**src/rtl/pipe_pkg.sv**
```systemverilog
// Shared definitions for pipeline stage registers: control-bundle layout and default kill mask.
package pipe_pkg;

    localparam int CTRL_W_DEF = 12;

    // Control-bundle field offsets.
    localparam int WREG_B   = 0;
    localparam int M2REG_B  = 1;
    localparam int WMEM_B   = 2;
    localparam int ALUC_LSB = 3;   // 4-bit ALU control, bits 6:3
    localparam int SELA_LSB = 7;   // 2-bit operand-A select, bits 8:7
    localparam int SELB_LSB = 9;   // 2-bit operand-B select, bits 10:9
    localparam int STHZ_B   = 11;

    // Only the architecturally visible side effects are killed on a bubble or flush.
    localparam logic [CTRL_W_DEF-1:0] KILL_MASK_DEF =
        CTRL_W_DEF'((1 << WREG_B) | (1 << WMEM_B) | (1 << STHZ_B));

endpackage

```
**src/rtl/pipe_stage_reg_sat_counter.sv**
```systemverilog
// Event counter that sticks at its all-ones value instead of wrapping.
module sat_counter #(
    parameter int CNT_W = 16
) (
    input  logic             clk,
    input  logic             clr,
    input  logic             inc,
    output logic [CNT_W-1:0] count
);

    logic [CNT_W-1:0] count_reg;

    always_ff @(posedge clk) begin
        if (clr) begin
            count_reg <= '0;
        end else if (inc && (count_reg != {CNT_W{1'b1}})) begin
            count_reg <= count_reg + 1'b1;
        end
    end

    assign count = count_reg;

endmodule

```
**src/rtl/pipe_stage_reg.sv**
```systemverilog
// Parametrised pipeline stage register with stall, flush and bubble handling plus event counters.
module pipe_stage_reg
    import pipe_pkg::*;
#(
    parameter int                CTRL_W           = CTRL_W_DEF,
    parameter logic [CTRL_W-1:0] KILL_MASK        = CTRL_W'(KILL_MASK_DEF),
    parameter int                REG_AW           = 5,
    parameter int                DATA_W           = 32,
    parameter int                NUM_DATA         = 3,
    parameter int                CLR_DATA_ON_KILL = 0,
    parameter int                CNT_W            = 16
) (
    input  logic                       clk,
    input  logic                       clr,
    input  logic                       stall,
    input  logic                       flush,
    input  logic                       bubble,
    input  logic                       in_valid,
    input  logic [CTRL_W-1:0]          in_ctrl,
    input  logic [REG_AW-1:0]          in_wn,
    input  logic [NUM_DATA*DATA_W-1:0] in_data,
    output logic                       out_valid,
    output logic [CTRL_W-1:0]          out_ctrl,
    output logic [REG_AW-1:0]          out_wn,
    output logic [NUM_DATA*DATA_W-1:0] out_data,
    output logic [CNT_W-1:0]           stall_cnt,
    output logic [CNT_W-1:0]           bubble_cnt,
    output logic [CNT_W-1:0]           flush_cnt
);

    localparam logic CLR_DATA = (CLR_DATA_ON_KILL != 0);

    logic                       valid_reg,  valid_next;
    logic [CTRL_W-1:0]          ctrl_reg,   ctrl_next;
    logic [REG_AW-1:0]          wn_reg,     wn_next;
    logic [NUM_DATA*DATA_W-1:0] data_reg,   data_next;

    logic hold_en;
    logic kill_en;
    logic load_en;

    // flush > stall > bubble > load
    assign hold_en = !flush && stall;
    assign kill_en = flush || (!stall && bubble);
    assign load_en = !flush && !stall && !bubble;

    always_comb begin
        valid_next = valid_reg;
        ctrl_next  = ctrl_reg;
        wn_next    = wn_reg;
        if (flush) begin
            valid_next = 1'b0;
            ctrl_next  = ctrl_reg & ~KILL_MASK;
        end else if (stall) begin
            valid_next = valid_reg;
        end else if (bubble) begin
            valid_next = 1'b0;
            ctrl_next  = in_ctrl & ~KILL_MASK;
        end else begin
            valid_next = in_valid;
            ctrl_next  = in_valid ? in_ctrl : (in_ctrl & ~KILL_MASK);
            wn_next    = in_wn;
        end
        if (kill_en && CLR_DATA) begin
            wn_next = '0;
        end
    end

    genvar gi;
    generate
        for (gi = 0; gi < NUM_DATA; gi++) begin : g_operand
            assign data_next[gi*DATA_W +: DATA_W] =
                load_en               ? in_data[gi*DATA_W +: DATA_W] :
                (kill_en && CLR_DATA) ? {DATA_W{1'b0}} :
                                        data_reg[gi*DATA_W +: DATA_W];
        end
    endgenerate

    always_ff @(posedge clk) begin
        if (clr) begin
            valid_reg <= 1'b0;
            ctrl_reg  <= '0;
            wn_reg    <= '0;
            data_reg  <= '0;
        end else begin
            valid_reg <= valid_next;
            ctrl_reg  <= ctrl_next;
            wn_reg    <= wn_next;
            data_reg  <= data_next;
        end
    end

    assign out_valid = valid_reg;
    assign out_ctrl  = ctrl_reg;
    assign out_wn    = wn_reg;
    assign out_data  = data_reg;

    // A flush only counts when it actually discards a live instruction.
    sat_counter #(.CNT_W(CNT_W)) u_stall_cnt (
        .clk   (clk),
        .clr   (clr),
        .inc   (hold_en),
        .count (stall_cnt)
    );

    sat_counter #(.CNT_W(CNT_W)) u_bubble_cnt (
        .clk   (clk),
        .clr   (clr),
        .inc   (!flush && !stall && bubble),
        .count (bubble_cnt)
    );

    sat_counter #(.CNT_W(CNT_W)) u_flush_cnt (
        .clk   (clk),
        .clr   (clr),
        .inc   (flush && valid_reg),
        .count (flush_cnt)
    );

endmodule

```
**config.mk**
```make
export PLATFORM = ihp-sg13g2
export DESIGN_NAME = pipe_stage_reg
export DESIGN_NICKNAME = d
export VERILOG_FILES = /design/src/rtl/pipe_pkg.sv /design/src/rtl/pipe_stage_reg_sat_counter.sv /design/src/rtl/pipe_stage_reg.sv
export SDC_FILE = /design/constraint.sdc
export NUM_CORES = 1
export LEC_CHECK = 0
export BUFFER_PORTS_ARGS = -buffer_cell sg13g2_buf_2
export CORE_MARGIN = 20
export CORE_UTILIZATION = 35
export CTS_CLUSTER_SIZE = 5
export DETAILED_ROUTE_END_ITERATION = 10
export GPL_TIMING_DRIVEN = 0
export PLACE_DENSITY = 0.57
export SYNTH_ARGS = -nofsm -noshare
export SYNTH_HDL_FRONTEND = slang
export SYNTH_SLANG_ARGS = --single-unit
```
**constraint.sdc**
```tcl
create_clock -name clk -period 1.97 [get_ports clk]
set_input_delay 0.197 -clock clk [delete_from_list [all_inputs] [get_ports clk]]
set_output_delay 0.197 -clock clk [all_outputs]
set_load 0.03 [all_outputs]
```
* After elaboration in Yosys (flattened, before gate mapping)
Cells that the tools add are included.
** Operators by class
- Add/subtract/negate cells :: 3
- Muxes and demuxes :: 3
- Reductions and logical operators :: 14
- Bitwise gates (word level) :: 3
- Eq/ne operators :: 3
** Operators by type and width (number)
- $add 16x1->16 const B :: 3
- $ne 16x16->1 const B :: 3
- $mux 12 :: 2
- $logic_and 1x1->1 :: 8
- $logic_not 1->1 :: 3
- $not 1->1 :: 3
- $reduce_and 3->1 :: 1
- $reduce_and 2->1 :: 1
- $reduce_or 2->1 :: 1
- $mux 1 :: 1
** Word-level totals
- Output and inout port bits :: 162
- Input bits :: 119
- Register bits after elaboration :: 162

* Longest topological paths before layout
Gate-level depths: netlist of the first run.
- Word-level depth :: 4
- Depth in mapped cells :: 8
- Gate-level depth less buffers :: 4

* Hierarchy
Synthesis of the first run repeated with hierarchy kept, for this count alone.
** Second synthesis, totals
- Cells, all modules :: 793
- Area total of the unflattened synthesis :: 13736.7 um^2
** By module, submodules not included
- pipe_stage_reg :: cells an instance 505, times used 1, area each 9022.9 um^2
- sat_counter :: cells an instance 96, times used 3, area each 1571.3 um^2

* Worst setup path after synthesis of the first run
OpenSTA, ideal clock, no wires.
- Kind :: register -> register
- From :: register u_flush_cnt.count_reg[1] (netlist: u_flush_cnt.count[1])
- To :: register u_flush_cnt.count_reg[11] (netlist: u_flush_cnt.count[11])
- Required time :: 1.852 ns
- Arrival :: 1.085 ns
- Path buffers :: 2
- Library setup time :: 0.118 ns
- Slack :: 0.767 ns
- Period minus slack after synthesis :: 1.203 ns
- Stages on the path, launching flop included :: 7
- Cell sequence :: dfrbpq_1 -> and4_1 -> buf_2 -> and4_1 -> buf_2 -> nand4_1 -> mux2_1
** On the way
- Cells in the longest elaborated chain, start to end :: 2
- Elaborated cells on any way between the ends :: 3
** RTL lines
- from (decl) :: line pipe_stage_reg_sat_counter.sv:11 : logic [CNT_W-1:0] count_reg;
- from (signal assigned) :: line pipe_stage_reg_sat_counter.sv:17 : count_reg <= count_reg + 1'b1;
- parallel branches: the longest is 2 deep, another holds $add 16x1->16
Several ways; the timed one is not identified.
A chain may end at the register's enable or synchronous reset.

* Final worst setup path of the first run
- From :: input port flush
- To :: register data_reg[36] (netlist: out_data[36])
** On the way
- Cells in the longest elaborated chain, start to end :: 3
** RTL lines
- from (decl) :: line pipe_stage_reg.sv:16 : input logic flush,
- $logic_not 1->1 :: line pipe_stage_reg.sv:45 : assign load_en = !flush && !stall && !bubble;
- $logic_and 1x1->1 (2 in a row) :: line pipe_stage_reg.sv:45
- to (signal assigned) :: line pipe_stage_reg.sv:89 : data_reg <= data_next;
- to (decl) :: line pipe_stage_reg.sv:36 : logic [NUM_DATA*DATA_W-1:0] data_reg, data_next;
Every way passes these cells.

==> metrics.csv, run 1 <==
stage,metric,value,unit
yosys,synthTopCellsByArea,"dfrbpq_1 (58%), nand2_1 (12%), a21oi_1 (9.2%)",
finish,num_antenna_cells,0,
floorplanning,die_x,238,um
global_routing,grtUsageTotal,0.0920,
global_routing,grt.overflow.total,0,
clocking,numCtsBuffers,49,
floorplanning,io_pins,281,
clocking,clock_latency,0.37,ns
sta,final.period_utilization,0.846,
finish,fin_util,0.553,
worst_setup_path,crit_required,2.20,ns
yosys,synth_cell_type_count,32,
sta,setup-tns-final,0,ns
worst_setup_path,endpoint_kind,register,
power,cellPowerDensity,414,mW/mm^2
finish,largest_reg_flops,96,
clocking,clkSlewWorstSetupHoldPaths,0.02,ns
sta,drv_fanout,1,
sta,setup_violations,0,
worst_setup_path,worst-setup-path-type,in -> reg,
power,power.leakage,1200,nW
floorplanning,coreArea,0.0380,mm^2
clocking,clk_path_buf_depth,3,
clocking,cts_num_sinks,162,
finish,nets,1580,
worst_hold_path,hold_path.class,in -> reg,
yosys,synth_top_area_share,0.580,
yosys,synth_comb_area_leader,simple AND/OR/NAND/NOR gates,
routing,route.final.wire_length,39900,um
yosys,ys.flop_type,dfrbpq_1,
routing,drc,0,
worst_setup_path,crit_arrival,1.90,ns
routing,drt_iter0_drc,361,
yosys,ys_warn_count,1,
sta,relSlewSlack,0.842,
finish,drive_above_1_share,0.251,
sta,fmax,0.600,GHz
yosys,synthXorXnorAreaFrac,0,
job,drv_cap,0,
yosys,yosysTopAreaCell,dfrbpq_1,
routing,ant_nets,0,
yosys,syn_inst,812,
routing,drtPass1Iterations,4,
yosys,synthSimpleGateAreaFrac,0.238,
status,status,"finished, violations left",
floorplanning,rows,51,
status,failed_checks,max-fanout violations,
sta,fin_skew,0.00392,ns
worst_setup_path,crit_fanout,8,
global_routing,grt_pass1_vias,7899,
sta,worstMarginPinSlew,0.397,ns
floorplanning,start_util,0.360,
sta,rsz0062_at_grt,no,
yosys,ys_seq_area_frac,0.580,
power,worst_ir_drop_vdd,0.00628,V
routing,wire_per_inst,27.3,um
global_routing,antenna_found_initial,0,
global_routing,grt_max_degree,17,
sta,slew_viol_final,0,
clocking,cts.htree.levels,5,
yosys,synth_compound_area_frac,0.112,
floorplanning,dieArea,0.0565,mm^2
worst_setup_path,crit_path_start_kind,input port,
floorplanning,die_h,238,um
finish,layout_commonest_cell,buf_2,
yosys,syn_area_per_cell,16.8,um^2
yosys,synth_area,0.0137,mm^2
floorplanning,nWellTaps,0,
yosys,muxShareOfSynthArea,0.0214,
global_routing,grt_pass1_wl,58800,um
routing,viasPerCell,5.23,
clocking,cts_tree,built,
sta,fin_crit,1.67,ns
finish,area_growth,53.7,%
yosys,ys_ff_latch,162,
clocking,postCtsSetupRepairBufs,0,
routing,vias,7646,
placement,gp_congestion,0.605,
finish,final_cell_mix,"buf_2 (296), nand2_1 (231), dfrbpq_1 (162), tiehi (162), a21oi_1 (138)",
sta,hold_viol_final,0,
placement,port_buffers,278,
clocking,cts_root_buffer,buf_8,
placement,dp_hpwl,30300,um
-- worst max-delay path, cell delays in order --
cell and delay [ns]:
buf_2 0.06, buf_2 0.08, buf_1 0.16, or2_1 0.16, buf_4 0.09, buf_1 0.17
nor2_1 0.12, buf_4 0.14, buf_2 0.17, buf_4 0.14, buf_1 0.18, nand2_1 0.12
a21oi_1 0.10
-- Yosys cell counts (3+ instances only) --
| library cell | number |
|---|---|
| buf_4 | 12 |
| buf_2 | 17 |
| nand2_1 | 231 |
| nand2b_1 | 3 |
| nor3_1 | 24 |
| nor2_1 | 31 |
| dfrbpq_1 | 162 |
| and3_1 | 3 |
| mux2_1 | 15 |
| and4_1 | 11 |
| a221oi_1 | 4 |
| nand3_1 | 14 |
| or3_1 | 7 |
| nor4_1 | 5 |
| nand4_1 | 20 |
| inv_1 | 19 |
| nor4_2 | 3 |
| nor2b_1 | 20 |
| a22oi_1 | 3 |
| and2_1 | 8 |
| buf_1 | 30 |
| o21ai_1 | 21 |
| a21oi_1 | 138 |
-- routing by layer --
layer / routed length (um) / share of wire / up-vias / track usage
Metal1: - / - / 4011 / -
Metal2: 21000 / 0.53 / 3513 / 0.231
Metal3: 18000 / 0.45 / 122 / 0.146
Metal4: 856 / 0.021 / 0 / 0
Metal5: 0 / 0 / - / 0
-- metrics by stage --
step | setup slack, ns | std cells | hold WS, ns | cell area, um^2 | power (mW)
after CTS | 0.175 | 1456 | 0.00234 | 20900 | 8.76
final | 0.303 | 1461 | 0.0180 | 21000 | 8.71
after detailed placement | -0.207 | 1301 | 0.289 | 17700 | 5.06
after global routing | 0.129 | 1461 | -0.000440 | 21000 | 8.99
after floorplan | 0.767 | 973 | 0.303 | 14800 | 4.83
after global placement | 0.537 | 1251 | 0.285 | 17400 | 5.04
-- final timing paths --
| kind | from | to | slack, ns | cells after the start |
|---|---|---|---|---|
| hold reg to reg | out_ctrl[4] | out_ctrl[4] | 0.29 | 2 |
| setup / recovery | flush | out_data[36] | 0.30 | 13 |
| hold / removal | in_data[91] | out_data[91] | 0.02 | 3 |
| setup reg to reg | u_bubble_cnt.count[4] | u_bubble_cnt.count[1] | 0.59 | 6 |
-- cells by family after synthesis --
| kind of cell | count (synthesis) |
|---|---|
| AO/OA/AOI/OAI | 166 |
| buffers and inverters | 78 |
| flip-flops | 162 |
| multiplexers | 16 |
| other | 1 |
| AND/OR/NAND/NOR | 389 |
-- power by group --
part           internal [mW]  switching, mW  total (mW)
Clock                   2.41           1.13        3.54
Sequential              4.55         0.0253        4.58
Combinational          0.278          0.314       0.592
Total                   7.24           1.47        8.71
-- area by class of cell --
cell class / count / area [um^2]
plain buffers: 59 / 546
fillers: 2124 / 17000
tie cells: 162 / 1180
multi-input cells: 571 / 5080
clock buffers: 49 / 1500
repair buffers: 437 / 4670
flip-flops and latches: 162 / 7940
inverters: 19 / 103
clock inverters: 2 / 10.9
-- timing repair --
action | 4_1_cts | 5_1_grt
endpoints found under the setup margin | 0 | 2
endpoints found under the hold margin | 104 | 5
hold buffers | 104 | 5
gates resized for setup | 0 | 1
No activity file was read; power rests on OpenSTA's default activity.
==> run 2: changes to the inputs <==
==> constraint.sdc (replaced) <==
create_clock -name clk -period 1.7 [get_ports clk]
set_input_delay 0.17 -clock clk [delete_from_list [all_inputs] [get_ports clk]]
set_output_delay 0.17 -clock clk [all_outputs]
set_load 0.03 [all_outputs]
==> run 2 against run 1 <==
  * The flow still finishes with violations (max-fanout violations)
  * Sequential power up 16%
  * Clock power up 16%
  * Wire length down 0.35%
  * Non-clock buffer count up 1
  * Register-to-register slack worse by 0.29 ns
  * Largest cell class unchanged
  * First-iteration DRC count up 0.83%
==> metrics.csv, run 2 (synthesized netlist as in run 1, its figures left out) <==
stage,metric,value,unit
status,status,"finished, violations left",
status,failed_checks,max-fanout violations,
worst_setup_path,crit_path_start_kind,input port,
placement,dp_hpwl,30300,um
worst_setup_path,critPathTopFamily,buffers and inverters,
sta,fmax,0.662,GHz
sta,final.period_utilization,0.888,
placement,port_buffers,278,
sta,slew_viol_final,0,
finish,area_growth,53.9,%
global_routing,grt_max_degree,17,
placement,place_area,0.0177,mm^2
worst_hold_path,hold_path.class,in -> reg,
sta,setup-tns-final,0,ns
sta,rsz0062_at_grt,no,
power,pwr-share-clk,0.406,
worst_setup_path,crit_fanout,8,
sta,fin_skew,0.00415,ns
power,swShare,0.168,
floorplanning,die_x,238,um
power,p_comb_frac,0.068,
power,pwr-share-seq,0.526,
power,worst_ir_drop_vdd,0.00787,V
global_routing,grtUsageTotal,0.0925,
floorplanning,dieArea,0.0565,mm^2
clocking,clkSlewWorstSetupHoldPaths,0.03,ns
global_routing,grt.overflow.total,0,
sta,fin_hold_ws,0.0625,ns
sta,drv_fanout,1,
finish,drive_above_1_share,0.252,
worst_setup_path,path_cells,"buf_2, buf_2, buf_1, or2_1, buf_4, buf_2, nor2_1, buf_4, buf_4, buf_4, buf_1, nand2_1, a21oi_1",
power,power.leakage,1200,nW
clocking,clk_path_buf_depth,3,
worst_setup_path,cp.depth,13,
clocking,cts_root_buffer,buf_8,
worst_setup_path,cpMaxStageDelayCell,buf_1,
routing,drt_iter0_drc,364,
worst_setup_path,max_stage_delay,0.17,ns
floorplanning,rows,51,
routing,ant_nets,0,
finish,final_cell_mix,"buf_2 (297), nand2_1 (231), dfrbpq_1 (162), tiehi (162), a21oi_1 (138)",
finish,largest_reg_flops,96,
floorplanning,coreArea,0.0380,mm^2
global_routing,grt_pass1_wl,59200,um
clocking,clock_latency,0.37,ns
worst_setup_path,endpoint_kind,register,
clocking,cts.htree.levels,5,
global_routing,grt_pass1_vias,7964,
worst_setup_path,crit_required,1.94,ns
routing,route.final.wire_length,39700,um
power,cellPowerDensity,479,mW/mm^2
worst_setup_path,crit_arrival,1.75,ns
floorplanning,nWellTaps,0,
finish,num_antenna_cells,0,
placement,gp_congestion,0.605,
finish,final_cells,1462,
worst_setup_path,path_buf_inv,9,
floorplanning,die_h,238,um
finish,fin_util,0.554,
worst_setup_path,critPathMostFrequentCell,buf_4,
power,p_int,8.39,mW
clocking,cts_tree,built,
sta,fin_crit,1.51,ns
routing,wl_metal2,21000,um
routing,vias,7645,
routing,viasPerCell,5.23,
routing,wire_per_inst,27.2,um
finish,nets,1581,
power,power_switching,1.70,mW
routing,drc,0,
worst_setup_path,worst-setup-path-type,in -> reg,
worst_hold_path,min_path_cells,4,
job,drv_cap,0,
placement,dpl.cell_count,1301,
routing,route.metal4.wl,645,um
routing,drtPass1Iterations,5,
clocking,cts_num_sinks,162,
floorplanning,start_util,0.360,
sta,worstMarginPinSlew,0.397,ns
global_routing,antenna_found_initial,0,
floorplanning,io_pins,281,
routing,metal3_length,18000,um
clocking,numCtsBuffers,49,
worst_setup_path,r2r.worst_path.cells,6,
sta,setup_violations,0,
finish,fin_area,0.0211,mm^2
sta,relSlewSlack,0.842,
finish,layout_commonest_cell,buf_2,
sta,hold_viol_final,0,
[run 2: cell types whose count changed in the layout (fill, tap and decap cells not counted)]
cell,change
dlygate4sd3_1,+1
buf_1,-2
buf_4,+1
buf_2,+1
[run 2: final timing paths]
check                         from                    end  slack [ns]
max reg2reg  u_bubble_cnt.count[4]  u_bubble_cnt.count[1]        0.30
min                     in_ctrl[0]            out_ctrl[0]        0.06
max                          flush           out_data[47]        0.19
min reg2reg           out_data[55]           out_data[55]        0.29
[run 2: final cells by class]
cell class	count	area, um^2
plain buffers	59	546
clock buffers	49	1500
clock inverters	2	10.9
fillers	2118	17000
inverters	19	103
multi-input cells	571	5080
flip-flops and latches	162	7940
tie cells	162	1180
repair buffers	438	4690
[run 2: layer usage]
| metal | global-route usage | share of wire | vias up |
|---|---|---|---|
| Metal5 | 0 | 0 | - |
| Metal4 | 0 | 0.016 | 0 |
| Metal3 | 0.147 | 0.45 | 116 |
| Metal2 | 0.232 | 0.53 | 3521 |
| Metal1 | - | - | 4008 |
[run 2: tightest hold or removal path, stage by stage]
cell     delay (ns)
buf_2          0.06
nor2b_1        0.07
a22oi_1        0.06
nor3_1         0.04
[run 2: power by group through the flow]
stage	combinational [mW]	clock (mW)	sequential, mW
after detailed placement	0.519	0	5.35
after global routing	0.747	4.36	5.31
after CTS	0.681	4.17	5.30
final	0.689	4.10	5.30
after floorplan	0.179	0	5.42
after global placement	0.491	0	5.35
[run 2: repair_timing]
| item | CTS | global route |
|---|---|---|
| setup buffers | 0 | 0 |
| resized for setup | 1 | 3 |
| hold endpoints to repair | 110 | 0 |
| cloned | 0 | 0 |
| setup endpoints to repair | 64 | 64 |
| hold buffers | 110 | 0 |
[run 2: through the flow]
stage / setup WS (ns) / total power [mW]
3_3_place_gp: 0.294 / 5.84
5_1_grt: 0.0519 / 10.4
2_1_floorplan: 0.497 / 5.60
4_1_cts: 0.0784 / 10.2
3_5_place_dp: -0.450 / 5.87
6_report: 0.190 / 10.1
==> run 3: changes to the inputs <==
==> constraint.sdc (replaced) <==
create_clock -name clk -period 1.7 [get_ports clk]
set_input_delay 0.255 -clock clk [delete_from_list [all_inputs] [get_ports clk]]
set_output_delay 0.255 -clock clk [all_outputs]
set_load 0.005 [all_outputs]
==> run 3 against run 2 <==
  * The flow still finishes with violations (max-fanout violations)
  * Critical path type unchanged
  * Clock skew barely moved
  * Largest cell class unchanged
  * Cell count is 7.5% lower
  * Combinational power shrank 36%
==> metrics.csv, run 3 (synthesized netlist as in run 1, its figures left out) <==
stage,metric,value,unit
global_routing,use_metal3,0.146,
floorplanning,die_h,238,um
sta,setup_violations,0,
finish,layout_commonest_cell,buf_2,
routing,wire_per_inst,28.0,um
clocking,cts.htree.levels,5,
power,worst_ir_drop_vdd,0.00715,V
routing,route.final.wire_length,37800,um
sta,fmax,0.642,GHz
power,swShare,0.161,
clocking,clock_latency,0.37,ns
power,p_total,9.84,mW
floorplanning,io_pins,281,
worst_setup_path,path_buf_inv,9,
clocking,clkSlewWorstSetupHoldPaths,0.03,ns
global_routing,grtUsageTotal,0.0880,
global_routing,grt_most_used_layer,Metal2,
worst_setup_path,r2r_slack,0.30,ns
finish,area_growth,40.8,%
routing,drt_iter0_drc,349,
global_routing,use_metal2,0.214,
routing,vias,7110,
floorplanning,rows,51,
placement,dpl.cell_count,1301,
worst_setup_path,crit_arrival,1.80,ns
clocking,cts_tree,built,
power,pwr-share-seq,0.539,
finish,fin_util,0.506,
routing,drtPass1Iterations,4,
sta,worstMarginPinSlew,0.397,ns
floorplanning,start_util,0.360,
status,failed_checks,max-fanout violations,
global_routing,antenna_found_initial,0,
sta,relSlewSlack,0.842,
finish,nFillCells,2261,
power,power.leakage,1270,nW
worst_setup_path,crit_required,1.94,ns
sta,final.period_utilization,0.916,
sta,slew_viol_final,0,
status,status,"finished, violations left",
clocking,clk_path_buf_depth,3,
clocking,numCtsBuffers,49,
finish,final_cells,1352,
finish,final_cell_mix,"buf_2 (298), nand2_1 (231), dfrbpq_1 (162), tiehi (162), a21oi_1 (138)",
power,power_switching,1.58,mW
power,p_comb_frac,0.045,
worst_setup_path,critPathMostFrequentCell,buf_4,
finish,nets,1471,
routing,drc,0,
global_routing,grt.overflow.total,0,
global_routing,globalRoutemetal4Util,0,
worst_setup_path,crit_path_start_kind,input port,
job,drv_cap,0,
worst_setup_path,path_cells,"buf_2, buf_2, buf_1, or2_1, buf_4, buf_2, nor2_1, buf_4, buf_4, buf_4, buf_1, nand2_1, a21oi_1",
finish,largest_reg_flops,96,
finish,drive_above_1_share,0.273,
sta,hold_viol_final,0,
placement,gp_congestion,0.605,
global_routing,grt_pass1_vias,7410,
worst_setup_path,endpoint_kind,register,
global_routing,grt_max_degree,17,
floorplanning,nWellTaps,0,
worst_setup_path,cpMaxStageDelayCell,or2_1,
worst_setup_path,max_stage_delay,0.17,ns
worst_hold_path,hold_path.class,in -> reg,
clocking,postCtsSetupRepairBufs,0,
floorplanning,dieArea,0.0565,mm^2
clocking,cts_root_buffer,buf_8,
power,cellPowerDensity,511,mW/mm^2
power,p_int,8.25,mW
global_routing,grt_pass1_wl,55600,um
floorplanning,die_x,238,um
sta,drv_fanout,1,
clocking,cts-hold-fix-buffers,0,
worst_setup_path,critPathTopFamily,buffers and inverters,
placement,port_buffers,278,
finish,multi_input_area,0.00508,mm^2
placement,dp_hpwl,30300,um
finish,seq_area,0.00794,mm^2
routing,viasPerCell,5.26,
sta,fin_crit,1.56,ns
worst_setup_path,crit_fanout,8,
worst_setup_path,worst-setup-path-type,in -> reg,
routing,ant_nets,0,
floorplanning,coreArea,0.0380,mm^2
sta,fin_skew,0.00396,ns
finish,num_antenna_cells,0,
clocking,cts_num_sinks,162,
power,pwr-share-clk,0.416,
run 3: power groups by stage:
| stage | clock (mW) | combinational [mW] | sequential [mW] |
|---|---|---|---|
| after global placement | 0 | 0.411 | 5.35 |
| after detailed placement | 0 | 0.438 | 5.35 |
| after floorplan | 0 | 0.180 | 5.34 |
| final | 4.10 | 0.440 | 5.30 |
| after CTS | 4.17 | 0.441 | 5.30 |
| after global routing | 4.36 | 0.492 | 5.31 |
run 3: layer usage:
layer,share of wire,routed length (um)
Metal5,0.0017,66
Metal4,0.0068,257
Metal3,0.47,17700
Metal2,0.52,19800
run 3: worst min-delay path: cells and delay by family:
| family | cells | cell delay, ns |
|---|---|---|
| AND/OR/NAND/NOR | 1 | 0.03 |
| buffers and inverters | 1 | 0.06 |
| AO/OA/AOI/OAI | 1 | 0.05 |
run 3: area by class of cell:
cell class                      instances  area share
Timing Repair Buffer                  328       0.150
Inverter                               19     0.00537
Clock inverter                          2    0.000565
Clock buffer                           49      0.0781
Buffer                                 59      0.0284
Tie cell                              162      0.0611
Multi-Input combinational cell        571       0.264
Sequential cell                       162       0.412
run 3: worst paths after layout:
kind	from	end	cells past startpoint
worst max-delay path	flush	out_data[64]	13
worst min-delay path	in_data[65]	out_data[65]	3
worst max register to register	u_bubble_cnt.count[4]	u_bubble_cnt.count[1]	6
worst min register to register	out_data[17]	out_data[17]	2
run 3: stage by stage:
stage	setup TNS, ns	instance area [um^2]	setup slack (ns)	hold slack, ns
after global placement	0	17400	0.209	0.285
after floorplan	0	14800	0.561	0.285
after detailed placement	-39.92	17700	-0.535	0.289
after global routing	-0.000577	19300	-0.000577	0.0136
after CTS	0	19300	0.0568	0.0237
final	0	19300	0.143	0.0500
run 3: repair_timing:
action / 4_1_cts / 5_1_grt
pin swaps: 0 / 0
resized for setup: 2 / 3
setup endpoints to repair: 64 / 64
